==> config.mk <==
export PLATFORM = ihp-sg13g2
export DESIGN_NAME = reg_logic_pipe
export DESIGN_NICKNAME = d
export VERILOG_FILES = /design/src/rtl/reg_logic_pipe.sv
export SDC_FILE = /design/constraint.sdc
export NUM_CORES = 1
export LEC_CHECK = 0
export BUFFER_PORTS_ARGS = -buffer_cell sg13g2_buf_2
export CAP_MARGIN = 20
export CORE_ASPECT_RATIO = 1.25
export CORE_UTILIZATION = 52
export CTS_CLUSTER_SIZE = 8
export DETAILED_ROUTE_END_ITERATION = 8
export GPL_TIMING_DRIVEN = 0
export PLACE_DENSITY = 0.89
export SLEW_MARGIN = 20
export SYNTH_ARGS = -nofsm -noshare
export SYNTH_HDL_FRONTEND = slang
export SYNTH_SLANG_ARGS = --single-unit
==> constraint.sdc <==
create_clock -name i_clk -period 1.48 [get_ports i_clk]
set_input_delay 0 -clock i_clk [delete_from_list [all_inputs] [get_ports i_clk]]
set_output_delay 0 -clock i_clk [all_outputs]
set_load 0.02 [all_outputs]
==> src/rtl/reg_logic_pipe.sv <==
// Pipelined WIDTH-bit logic unit (AND/OR/XOR/NOR) with valid/ready flow control and a delivery counter.
// Optional registered even-parity output is enabled by defining REG_LOGIC_PIPE_PARITY_EN.
module reg_logic_pipe #(
  parameter int WIDTH  = 8,
  parameter int STAGES = 2
) (
  input  logic             i_clk,
  input  logic             i_rst_n,
  input  logic             i_valid,
  output logic             o_ready,
  input  logic [WIDTH-1:0] i_a,
  input  logic [WIDTH-1:0] i_b,
  input  logic [1:0]       i_op,
  output logic             o_valid,
  input  logic             i_ready,
  output logic [WIDTH-1:0] o_q,
  output logic [15:0]      o_count
`ifdef REG_LOGIC_PIPE_PARITY_EN
  ,
  output logic             o_parity
`endif
);

  function automatic logic [WIDTH-1:0] f_logic(input logic [WIDTH-1:0] a,
                                                input logic [WIDTH-1:0] b,
                                                input logic [1:0]       op);
    logic [WIDTH-1:0] r;
    case (op)
      2'b00:   r = a & b;
      2'b01:   r = a | b;
      2'b10:   r = a ^ b;
      default: r = ~(a | b);
    endcase
    return r;
  endfunction

  logic [STAGES-1:0] r_vld;
  logic [WIDTH-1:0]  r_dat [STAGES];
  logic [STAGES-1:0] w_load;
  logic [WIDTH-1:0]  w_fn;
  logic [15:0]       r_count;

  assign w_fn = f_logic(i_a, i_b, i_op);

  // Stage k loads when any stage from k to the output is empty or the sink is taking data;
  // written in closed form to keep the backward ripple free of self-referencing vectors.
  for (genvar k = 0; k < STAGES; k++) begin : g_load
    assign w_load[k] = i_ready | ~(&r_vld[STAGES-1:k]);
  end

  assign o_ready = w_load[0];
  assign o_valid = r_vld[STAGES-1];
  assign o_q     = r_dat[STAGES-1];
  assign o_count = r_count;

  always_ff @(posedge i_clk or negedge i_rst_n) begin
    if (!i_rst_n) begin
      r_vld <= '0;
    end else begin
      if (w_load[0]) r_vld[0] <= i_valid;
      for (int k = 1; k < STAGES; k++) begin
        if (w_load[k]) r_vld[k] <= r_vld[k-1];
      end
    end
  end

  always_ff @(posedge i_clk) begin
    if (w_load[0]) r_dat[0] <= w_fn;
    for (int k = 1; k < STAGES; k++) begin
      if (w_load[k]) r_dat[k] <= r_dat[k-1];
    end
  end

  always_ff @(posedge i_clk or negedge i_rst_n) begin
    if (!i_rst_n) begin
      r_count <= 16'd0;
    end else if (o_valid && i_ready) begin
      r_count <= r_count + 16'd1;
    end
  end

`ifdef REG_LOGIC_PIPE_PARITY_EN
  logic [STAGES-1:0] r_par;

  always_ff @(posedge i_clk) begin
    if (w_load[0]) r_par[0] <= ^w_fn;
    for (int k = 1; k < STAGES; k++) begin
      if (w_load[k]) r_par[k] <= r_par[k-1];
    end
  end

  assign o_parity = r_par[STAGES-1];
`endif

endmodule

# After elaboration in Yosys (flattened, before gate mapping)
# Memories as Yosys holds them, arrays and structs flattened.
# Cells that the tools add are included.
# totals
regBits,18
ramBits,16
inputBits,22
output_inout_bits,26
elab_cells,23
memories,1
# classes
addsub,1
eq_ne,2
muxes,5
n_bitwise,8
n_reduce_logical,3
# memory_table
name,depth,word_bits,read_ports,rd_ports_with_merged_regs,wr,line,source
r_dat,2,8,2,0,2,38,logic [WIDTH-1:0] r_dat [STAGES];
# ops
op,n
8-bit case mux with 3 select lines,1
16-bit by 1-bit adder with 16-bit output (second input constant),1
8-bit bitwise AND,1
8-bit NOT,1
8-bit OR,1
8-bit bitwise XOR,1
1-bit two-way mux,4
2-bit by 1-bit equality test with 1-bit output (second input constant),1
2-bit equality test (second input constant),1
2-bit logical NOT,1
1-bit NOT,2
1-bit OR,2
2-bit AND reduction,1
1-bit logical AND,1

# Logic depth before layout (Yosys ltp)
# Gate-level depths: netlist (run 1).
# logic_depth
ltp_word,5
mapped_depth,7
ltp_nobuf,4

# Least setup slack after synthesis (run 1)
# Ideal clock, no wire load.
# synth_path
path_type,reg2reg
startpoint,register r_vld[1]
endpoint,register r_count[15] (netlist: o_count[15])
setup_ns,0.124
t_arrival_ns,0.996
required_time_ns,1.356
slack_ns,0.359
stages_incl_launch_ff,5
n_path_buf,0
synth_period_minus_slack_ns,1.121
path_cell_list,dfrbpq_1 > nand4_1 > nor4_2 > nand4_1 > xnor2_1
# synth_between
elab_chain_cells,1
# synth_lines
element,line,source
"start, declared",37,logic [STAGES-1:0] r_vld;
"start signal, assigned by index",62,if (w_load[k]) r_vld[k] <= r_vld[k-1];
1-bit logical AND,77,end else if (o_valid && i_ready) begin
"end signal, assigned",78,r_count <= r_count + 16'd1;
"end, declared",41,logic [15:0] r_count;
# Every way passes these cells.
# A chain may end at the register's enable or synchronous reset.

# Worst setup path after layout (run 1)
# layout_path
startpoint,input i_ready
endpoint,output o_ready
# layout_between
elab_chain_cells,1
# layout_lines
element,line,source
"start, declared",15,"input logic i_ready,"
1-bit OR,48,assign w_load[k] = i_ready | ~(&r_vld[STAGES-1:k]);
"end, declared",10,"output logic o_ready,"
# Every way passes these cells.

==> flow_metrics.env, run 1 <==
export IMPL_tap_cells=0
export IMPL_outcome="finished clean"
export IMPL_worst_pin_slew_ns=0.247
export IMPL_dr_wl_metal4_um=88
export IMPL_antenna_found_initial=0
export IMPL_critPathBufInv=9
export IMPL_cts_sinks=34
export IMPL_final_common_cell="buf_2"
export IMPL_clkSlewWorstSetupHoldPaths_ns=0.04
export IMPL_routed_wl_mm=5.13
export IMPL_layout_cells_non_filler=235
export IMPL_dp_cells=217
export IMPL_worst_path_most_repeated_cell="buf_2"
export IMPL_via_count=1255
export IMPL_synth_area_leaders="dfrbpq_1, xnor2_1, xor2_1, mux2_1, o21ai_1"
export IMPL_worstPathRequired_ns=1.48
export IMPL_ios=48
export IMPL_period_needed_ns=1.34
export IMPL_synth_top_area_share_pct=56.2
export IMPL_path_class="input port to output port"
export IMPL_first_global_vias=1253
export IMPL_synth_seq_area_share_pct=56.2
export IMPL_ant_nets=0
export IMPL_syn_avg_cell_area_um2=19.8
export IMPL_cts_htree_levels=3
export IMPL_dr_first_iter_drc_count=64
export IMPL_hpwlAfterDp_mm=4.11
export IMPL_timing_final_crit_share_pct=90.8
export IMPL_synth_top_flop_cell="dfrbpq_1"
export IMPL_pre_cts_slack_ns=0.00494
export IMPL_wl_metal2_mm=2.73
export IMPL_maxCapViolations=0
export IMPL_core_um2=5330
export IMPL_fp_dieW_um=103
export IMPL_synth_cell_area_um2=2960
export IMPL_max_stage_delay_ns=0.36
export IMPL_drv_slew=0
export IMPL_max_freq_ghz=0.744
export IMPL_antenna_cells=0
export IMPL_synthCells=150
export IMPL_cts_tree="done"
export IMPL_fin_skew_ns=0.00295
export IMPL_setup_ws_ns=0.136
export IMPL_nNetsFinal=253
export IMPL_clk_latency_ns=0.21
export IMPL_power_density_nw_per_um2=633
export IMPL_crit_family="buffers and inverters"
export IMPL_cp_data_arrival_time_ns=1.34
export IMPL_detail_route_wl_per_cell_um=21.8
export IMPL_grt_pass1_wl_mm=7.93
export IMPL_rsz0062_at_grt="false"
export IMPL_synthDistinctLibCells=23
export IMPL_start_kind="input port"
export IMPL_worstHoldPathType="input port to flip-flop"
export IMPL_yosys_warnings=1
export IMPL_drc=0
export IMPL_final_cell_mix="buf_2, dfrbpq_1, o21ai_1, tiehi, buf_1"
export IMPL_route_metal3_wl_mm=2.31
export IMPL_drive_gt1_share_pct=26.8
export IMPL_numCtsBuffers=9
export IMPL_clk_path_buf_depth=2
export IMPL_hold_slack_ns=0.0879
export IMPL_firstDrtPassIters=4
export IMPL_fp_dieArea_um2=12200
export IMPL_grt_usage_pct=6.18
export IMPL_cts_root_buf="buf_4"
export IMPL_syn2layout_area_growth_pct=26.7
export IMPL_gp_congestion=0.554
export IMPL_slew_limit_headroom_pct=90.1
export IMPL_regArea_um2=1670
export IMPL_grt_max_degree=9
export IMPL_crit_path_cell_trace="dlygate4sd3_1, buf_2, nor2b_1, buf_2, buf_4, and2_1, buf_2, buf_2, buf_2, inv_1, buf_2"
export IMPL_initial_core_util_pct=55.6
export IMPL_n_fill_cell=254
export IMPL_max_vdd_ir_drop_uv=6180
export IMPL_synth_seq_cells=34
export IMPL_die_h_um=119
export IMPL_num_rows=21
export IMPL_utilization_pct=70.4
export IMPL_grt_overflow=0
export IMPL_portBuffers=46
export IMPL_leakagePower_uw=0.122
export IMPL_multi_input_area_um2=1160
export IMPL_endpoint_kind="output port"
export IMPL_cts_setup_buffers=0
export IMPL_cp_max_fo=8
export IMPL_setup_tns_final_ns=0
export IMPL_setup_viol_count_final=0
export IMPL_slowest_stage="dlygate4sd3_1"
export IMPL_drv_fanout=0
export IMPL_vias_per_cell=5.34
export IMPL_yosys_area_top_type="dfrbpq_1"
export IMPL_hold_violations=0
-- what timing repair did --
| action | CTS | global route |
|---|---|---|
| endpoints found under the setup margin | 2 | 1 |
| hold buffers | 3 | 0 |
| hold endpoints to repair | 4 | 0 |
| resized for setup | 2 | 2 |
| gates cloned | 0 | 0 |
-- area by class of cell --
type | count | area share (%)
Tie cell | 16 | 3.09
Clock buffer | 9 | 3.48
Inverter | 4 | 0.579
Multi-Input combinational cell | 97 | 31.0
Timing Repair Buffer | 55 | 13.8
Clock inverter | 6 | 0.869
Buffer | 14 | 2.85
Sequential cell | 34 | 44.4
-- metal layers --
metal   part of all wire [%]  global-route usage [%]
Metal4                   1.7                       0
Metal2                    53                    16.4
Metal5                     0                       0
Metal3                    45                    9.37
-- sequential cells by signal (all words and copies together) (netlist names) --
name / cells
o_count: 16
r_dat: 16
r_vld: 2
-- worst min-delay path, cell delays in order --
cell and delay (ns):
buf_2 0.06, o21ai_1 0.05, a221oi_1 0.07, a21o_1 0.08
-- worst paths after layout --
kind | from | end | slack, ns | cells after the start
worst min-delay path | i_a[6] | r_dat[0][6] | 0.09 | 4
worst max-delay path | i_ready | o_ready | 0.14 | 11
max in group asynchronous | i_rst_n | o_count[13] | 0.84 | 3
worst min register to register | o_count[15] | o_count[15] | 0.28 | 1
worst max register to register | r_vld[1] | r_dat[0][6] | 0.21 | 9
min in group asynchronous | i_rst_n | o_count[9] | 0.35 | 2
-- through the flow --
stage,total power (uW),instance area [um2]
CTS,2400,3750
detailed placement,1950,3530
finish,2380,3760
floorplan,1760,3070
global route,2480,3760
global placement,1930,3490
-- power breakdown --
part,internal [uW],switching [uW],total (uW)
Combinational,200,218,417
Sequential,1440,83.1,1520
Clock,234,204,438
Total,1870,505,2380
-- cell usage after synthesis (4+ instances only) --
| cell type | n |
|---|---|
| inv_1 | 4 |
| nand2_1 | 4 |
| o21ai_1 | 16 |
| buf_1 | 11 |
| a21o_1 | 8 |
| mux2_1 | 8 |
| dfrbpq_1 | 34 |
| xor2_1 | 12 |
| a221oi_1 | 8 |
| xnor2_1 | 12 |
| nand3_1 | 7 |
| a21oi_1 | 8 |
-- logic make-up (layout without fill, tap and decap cells) --
group | Yosys count | after routing | synth area share [%]
mux | 8 | 8 | 4.90
xor+xnor | 24 | 24 | 11.8
simple gates | 25 | 25 | 7.89
flops | 34 | 34 | 56.2
compound gates | 40 | 40 | 14.7
buf+inv | 18 | 88 | 4.35
other cells | 1 | 16 | 0.245
No activity file was read; power rests on OpenSTA's default activity.
==> inputs of run 2 (changes only) <==
--- a/config.mk
+++ b/config.mk
@@ -8,6 +8,7 @@
 export BUFFER_PORTS_ARGS = -buffer_cell sg13g2_buf_2
 export CAP_MARGIN = 20
 export CORE_ASPECT_RATIO = 1.25
+export CORE_MARGIN = 20
 export CORE_UTILIZATION = 52
 export CTS_CLUSTER_SIZE = 8
 export DETAILED_ROUTE_END_ITERATION = 8
==> flow_metrics.env, run 2 (synthesis results as in run 1) <==
export IMPL_critPathBufInv=7
export IMPL_max_vdd_ir_drop_uv=7710
export IMPL_start_kind="flip-flop"
export IMPL_clk_latency_ns=0.22
export IMPL_portBuffers=46
export IMPL_hold_slack_ns=0.0727
export IMPL_antenna_found_initial=0
export IMPL_drc=0
export IMPL_ios=48
export IMPL_maxCapViolations=0
export IMPL_cp_data_arrival_time_ns=1.33
export IMPL_cts_tree="done"
export IMPL_tap_cells=0
export IMPL_max_stage_delay_ns=0.21
export IMPL_die_h_um=124
export IMPL_crit_path_cell_trace="nor2b_1, buf_2, buf_4, and2_1, buf_4, buf_2, buf_4, inv_1, buf_2"
export IMPL_via_count=1247
export IMPL_first_global_vias=1294
export IMPL_clk_path_buf_depth=2
export IMPL_dr_first_iter_drc_count=46
export IMPL_drv_slew=0
export IMPL_setup_tns_final_ns=0
export IMPL_gp_congestion=0.545
export IMPL_timing_final_crit_share_pct=89.5
export IMPL_worst_pin_slew_ns=0.237
export IMPL_firstDrtPassIters=4
export IMPL_fp_dieW_um=108
export IMPL_n_fill_cell=256
export IMPL_period_needed_ns=1.33
export IMPL_grt_max_degree=9
export IMPL_outcome="finished clean"
export IMPL_crit_family="buffers and inverters"
export IMPL_grt_overflow=0
export IMPL_layout_cells_non_filler=235
export IMPL_initial_core_util_pct=55.6
export IMPL_placed_area_um2=3540
export IMPL_hpwlAfterDp_mm=4.32
export IMPL_final_cell_mix="buf_2, dfrbpq_1, buf_1, o21ai_1, tiehi"
export IMPL_grt_pass1_wl_mm=8.25
export IMPL_leakagePower_uw=0.120
export IMPL_vias_per_cell=5.31
export IMPL_syn2layout_area_growth_pct=26.7
export IMPL_worstPathRequired_ns=1.48
export IMPL_final_area_um2=3760
export IMPL_fin_skew_ns=0.00496
export IMPL_power_density_nw_per_um2=635
export IMPL_max_freq_ghz=0.755
export IMPL_cp_max_fo=8
export IMPL_num_rows=21
export IMPL_setup_viol_count_final=0
export IMPL_utilization_pct=70.4
export IMPL_fp_dieArea_um2=13400
export IMPL_final_common_cell="buf_2"
export IMPL_slew_limit_headroom_pct=90.6
export IMPL_dp_cells=218
export IMPL_hold_violations=0
export IMPL_cts_root_buf="buf_4"
export IMPL_slowest_stage="dfrbpq_1"
export IMPL_ant_nets=0
export IMPL_cts_sinks=34
export IMPL_clkSlewWorstSetupHoldPaths_ns=0.04
export IMPL_drive_gt1_share_pct=26.4
export IMPL_antenna_cells=0
export IMPL_grt_usage_pct=5.81
export IMPL_numCtsBuffers=9
export IMPL_endpoint_kind="output port"
export IMPL_core_um2=5330
export IMPL_path_class="flip-flop to output port"
export IMPL_routed_wl_mm=5.32
export IMPL_detail_route_wl_per_cell_um=22.6
export IMPL_rsz0062_at_grt="false"
export IMPL_nNetsFinal=253
export IMPL_cts_htree_levels=3
export IMPL_drv_fanout=0
export IMPL_worstHoldPathType="input port to async pin"
run 2: worst paths after layout:
check / startpoint / end / slack [ns] / cells after the start
setup / recovery: r_vld[1] / o_ready / 0.15 / 9
hold / removal: i_rst_n / o_count[9] / 0.07 / 2
setup reg to reg: r_vld[1] / r_dat[0][6] / 0.24 / 9
hold reg to reg: o_count[15] / o_count[15] / 0.28 / 1
max in group asynchronous: i_rst_n / r_vld[1] / 1.12 / 3
min in group i_clk: i_a[6] / r_dat[0][6] / 0.09 / 4
run 2: layer usage:
| layer | GRT usage, % | up-vias | routed length [um] |
|---|---|---|---|
| Metal5 | 0 | - | 0 |
| Metal3 | 9.10 | 23 | 2380 |
| Metal4 | 0 | 0 | 96 |
| Metal2 | 14.6 | 521 | 2840 |
| Metal1 | - | 703 | - |
run 2: power breakdown:
| group | switching (uW) | internal [uW] |
|---|---|---|
| combinational | 216 | 200 |
| sequential | 84.0 | 1440 |
| clock | 211 | 234 |
| total | 511 | 1870 |
run 2: per-stage QoR:
| step | total power (uW) | setup slack (ns) |
|---|---|---|
| after floorplan | 1760 | 0.359 |
| after global placement | 1930 | 0.314 |
| after detailed placement | 1950 | 0.0354 |
| after CTS | 2410 | 0.00260 |
| after global routing | 2510 | 0.0213 |
| final | 2380 | 0.155 |
run 2: final cells by class:
| type | instances | area [um2] | area share (%) |
|---|---|---|---|
| Sequential cell | 34 | 1670 | 44.3 |
| Multi-Input combinational cell | 97 | 1160 | 31.0 |
| Timing Repair Buffer | 55 | 515 | 13.7 |
| Clock buffer | 9 | 131 | 3.48 |
| Tie cell | 16 | 116 | 3.09 |
| Buffer | 14 | 112 | 2.99 |
| Clock inverter | 6 | 32.7 | 0.869 |
| Inverter | 4 | 21.8 | 0.579 |
run 2: timing repair:
item | CTS | global route
gates resized for setup | 1 | 4
hold buffers | 2 | 0
setup buffers | 0 | 0
setup endpoints to repair | 1 | 2
endpoints found under the hold margin | 2 | 0
==> inputs of run 3 (changes only) <==
--- a/config.mk
+++ b/config.mk
@@ -9,11 +9,11 @@
 export CAP_MARGIN = 20
 export CORE_ASPECT_RATIO = 1.25
 export CORE_MARGIN = 20
-export CORE_UTILIZATION = 52
+export CORE_UTILIZATION = 45
 export CTS_CLUSTER_SIZE = 8
 export DETAILED_ROUTE_END_ITERATION = 8
 export GPL_TIMING_DRIVEN = 0
-export PLACE_DENSITY = 0.89
+export PLACE_DENSITY = 0.8
 export SLEW_MARGIN = 20
 export SYNTH_ARGS = -nofsm -noshare
 export SYNTH_HDL_FRONTEND = slang
==> flow_metrics.env, run 3 (synthesis results as in run 1) <==
export IMPL_outcome="finished clean"
export IMPL_regArea_um2=1670
export IMPL_max_stage_delay_ns=0.21
export IMPL_routed_wl_mm=5.22
export IMPL_worstHoldPathType="input port to flip-flop"
export IMPL_timing_final_crit_share_pct=91.4
export IMPL_start_kind="flip-flop"
export IMPL_core_um2=6260
export IMPL_slew_limit_headroom_pct=90.7
export IMPL_grt_max_degree=9
export IMPL_r2r_end="r_dat[0][6]"
export IMPL_drive_gt1_share_pct=26.4
export IMPL_reg2reg_depth=9
export IMPL_endpoint_kind="output port"
export IMPL_cts_htree_levels=3
export IMPL_route_metal3_wl_mm=2.44
export IMPL_r2r_start="r_vld[1]"
export IMPL_cp_max_fo=8
export IMPL_path_class="flip-flop to output port"
export IMPL_utilization_pct=59.9
export IMPL_num_rows=23
export IMPL_slowest_stage="dfrbpq_1"
export IMPL_grt_usage_pct=5.06
export IMPL_fp_dieArea_um2=14700
export IMPL_numCtsBuffers=9
export IMPL_clkSlewWorstSetupHoldPaths_ns=0.04
export IMPL_hold_violations=0
export IMPL_cts_sinks=34
export IMPL_power_density_nw_per_um2=636
export IMPL_whs_endpoint="r_dat[0][6]"
export IMPL_ant_nets=0
export IMPL_antenna_cells=0
export IMPL_nNetsFinal=253
export IMPL_worstPathRequired_ns=1.48
export IMPL_clk_latency_ns=0.22
export IMPL_clk_path_buf_depth=2
export IMPL_first_global_vias=1244
export IMPL_detail_route_wl_per_cell_um=22.2
export IMPL_period_needed_ns=1.35
export IMPL_via_count=1245
export IMPL_maxCapViolations=0
export IMPL_hold_depth=4
export IMPL_cts_setup_buffers=0
export IMPL_hpwlAfterDp_mm=4.18
export IMPL_dr_first_iter_drc_count=67
export IMPL_min_from="i_a[6]"
export IMPL_tap_cells=0
export IMPL_final_common_cell="buf_2"
export IMPL_multi_input_area_um2=1160
export IMPL_firstDrtPassIters=4
export IMPL_cts_root_buf="buf_4"
export IMPL_fin_skew_ns=0.00571
export IMPL_crit_path_cell_trace="nor2b_1, buf_2, buf_4, and2_1, buf_4, buf_2, buf_2, inv_1, buf_2"
export IMPL_initial_core_util_pct=47.4
export IMPL_worst_pin_slew_ns=0.233
export IMPL_ios=48
export IMPL_final_cell_mix="buf_2, dfrbpq_1, buf_1, o21ai_1, tiehi"
export IMPL_gp_congestion=0.555
export IMPL_rrSetupSlack_ns=0.22
export IMPL_wl_metal2_mm=2.74
export IMPL_max_freq_ghz=0.739
export IMPL_antenna_found_initial=0
export IMPL_portBuffers=46
export IMPL_drv_slew=0
export IMPL_rsz0062_at_grt="false"
export IMPL_n_fill_cell=326
export IMPL_vias_per_cell=5.30
export IMPL_syn2layout_area_growth_pct=26.6
export IMPL_drv_fanout=0
export IMPL_setup_tns_final_ns=0
export IMPL_cts_tree="done"
export IMPL_dr_wl_metal4_um=43
export IMPL_die_h_um=131
export IMPL_max_vdd_ir_drop_uv=3300
export IMPL_cp_data_arrival_time_ns=1.35
export IMPL_leakagePower_uw=0.180
export IMPL_grt_overflow=0
export IMPL_setup_viol_count_final=0
export IMPL_worst_path_most_repeated_cell="buf_2"
export IMPL_fp_dieW_um=113
export IMPL_grt_pass1_wl_mm=7.96
export IMPL_drc=0
## run 3: changes by cell type in the layout (fill, tap and decap cells not counted)
| cell | change |
|---|---|
| buf_2 | +1 |
| buf_4 | -1 |
## run 3: area by class of cell
| type | instances | area share, % |
|---|---|---|
| Clock buffer | 9 | 3.48 |
| Buffer | 14 | 3.00 |
| Clock inverter | 6 | 0.870 |
| Timing Repair Buffer | 55 | 13.6 |
| Tie cell | 16 | 3.09 |
| Multi-Input combinational cell | 97 | 31.0 |
| Sequential cell | 34 | 44.4 |
| Inverter | 4 | 0.580 |
## run 3: how the worst max path moves through the flow
| stage | startpoint | endpoint | slack (ns) | cells past startpoint |
|---|---|---|---|---|
| floorplan | r_vld[1] | o_count[15] | 0.36 | 4 |
| global placement | r_vld[1] | r_dat[0][6] | 0.30 | 7 |
| detailed placement | r_vld[1] | r_dat[0][6] | 0.03 | 9 |
| CTS | r_vld[1] | o_ready | 0.06 | 9 |
| global route | r_vld[1] | o_ready | 0.03 | 9 |
| finish | r_vld[1] | o_ready | 0.13 | 9 |
## run 3: repair_timing
action | in CTS | in global routing
endpoints found under the setup margin | 1 | 1
gates resized for setup | 2 | 2
gates cloned | 0 | 0
hold buffers | 2 | 0
pin swaps | 0 | 0
hold endpoints to repair | 3 | 0
## run 3: layer usage
layer	up-vias	global-route usage [%]	share of wire, %
Metal1	703	-	-
Metal2	530	12.5	52
Metal3	12	8.21	47
Metal4	0	0	0.82
Metal5	-	0	0
## run 3: worst max-delay path, delay by kind of cell, from the launching register on
| kind | cells | cell delay [ns] |
|---|---|---|
| buffers and inverters | 7 | 0.70 |
| AND/OR/NAND/NOR | 2 | 0.21 |
| flip-flops | 1 | 0.21 |
## run 3: metrics by stage
stage / instances / power [uW] / hold slack (ns) / instance area, um2 / setup WS [ns]
final: 235 / 2390 / 0.0726 / 3750 / 0.127
after global routing: 235 / 2490 / 0.0643 / 3750 / 0.0323
after CTS: 235 / 2400 / 0.0624 / 3740 / 0.0626
after detailed placement: 218 / 1950 / 0.173 / 3540 / 0.0309
after global placement: 211 / 1930 / 0.170 / 3490 / 0.302
after floorplan: 165 / 1760 / 0.0968 / 3070 / 0.359
## run 3: report_power, final
group / internal (uW) / switching, uW / total [uW]
sequential: 1440 / 84.7 / 1520
clock: 234 / 213 / 448
combinational: 199 / 216 / 416
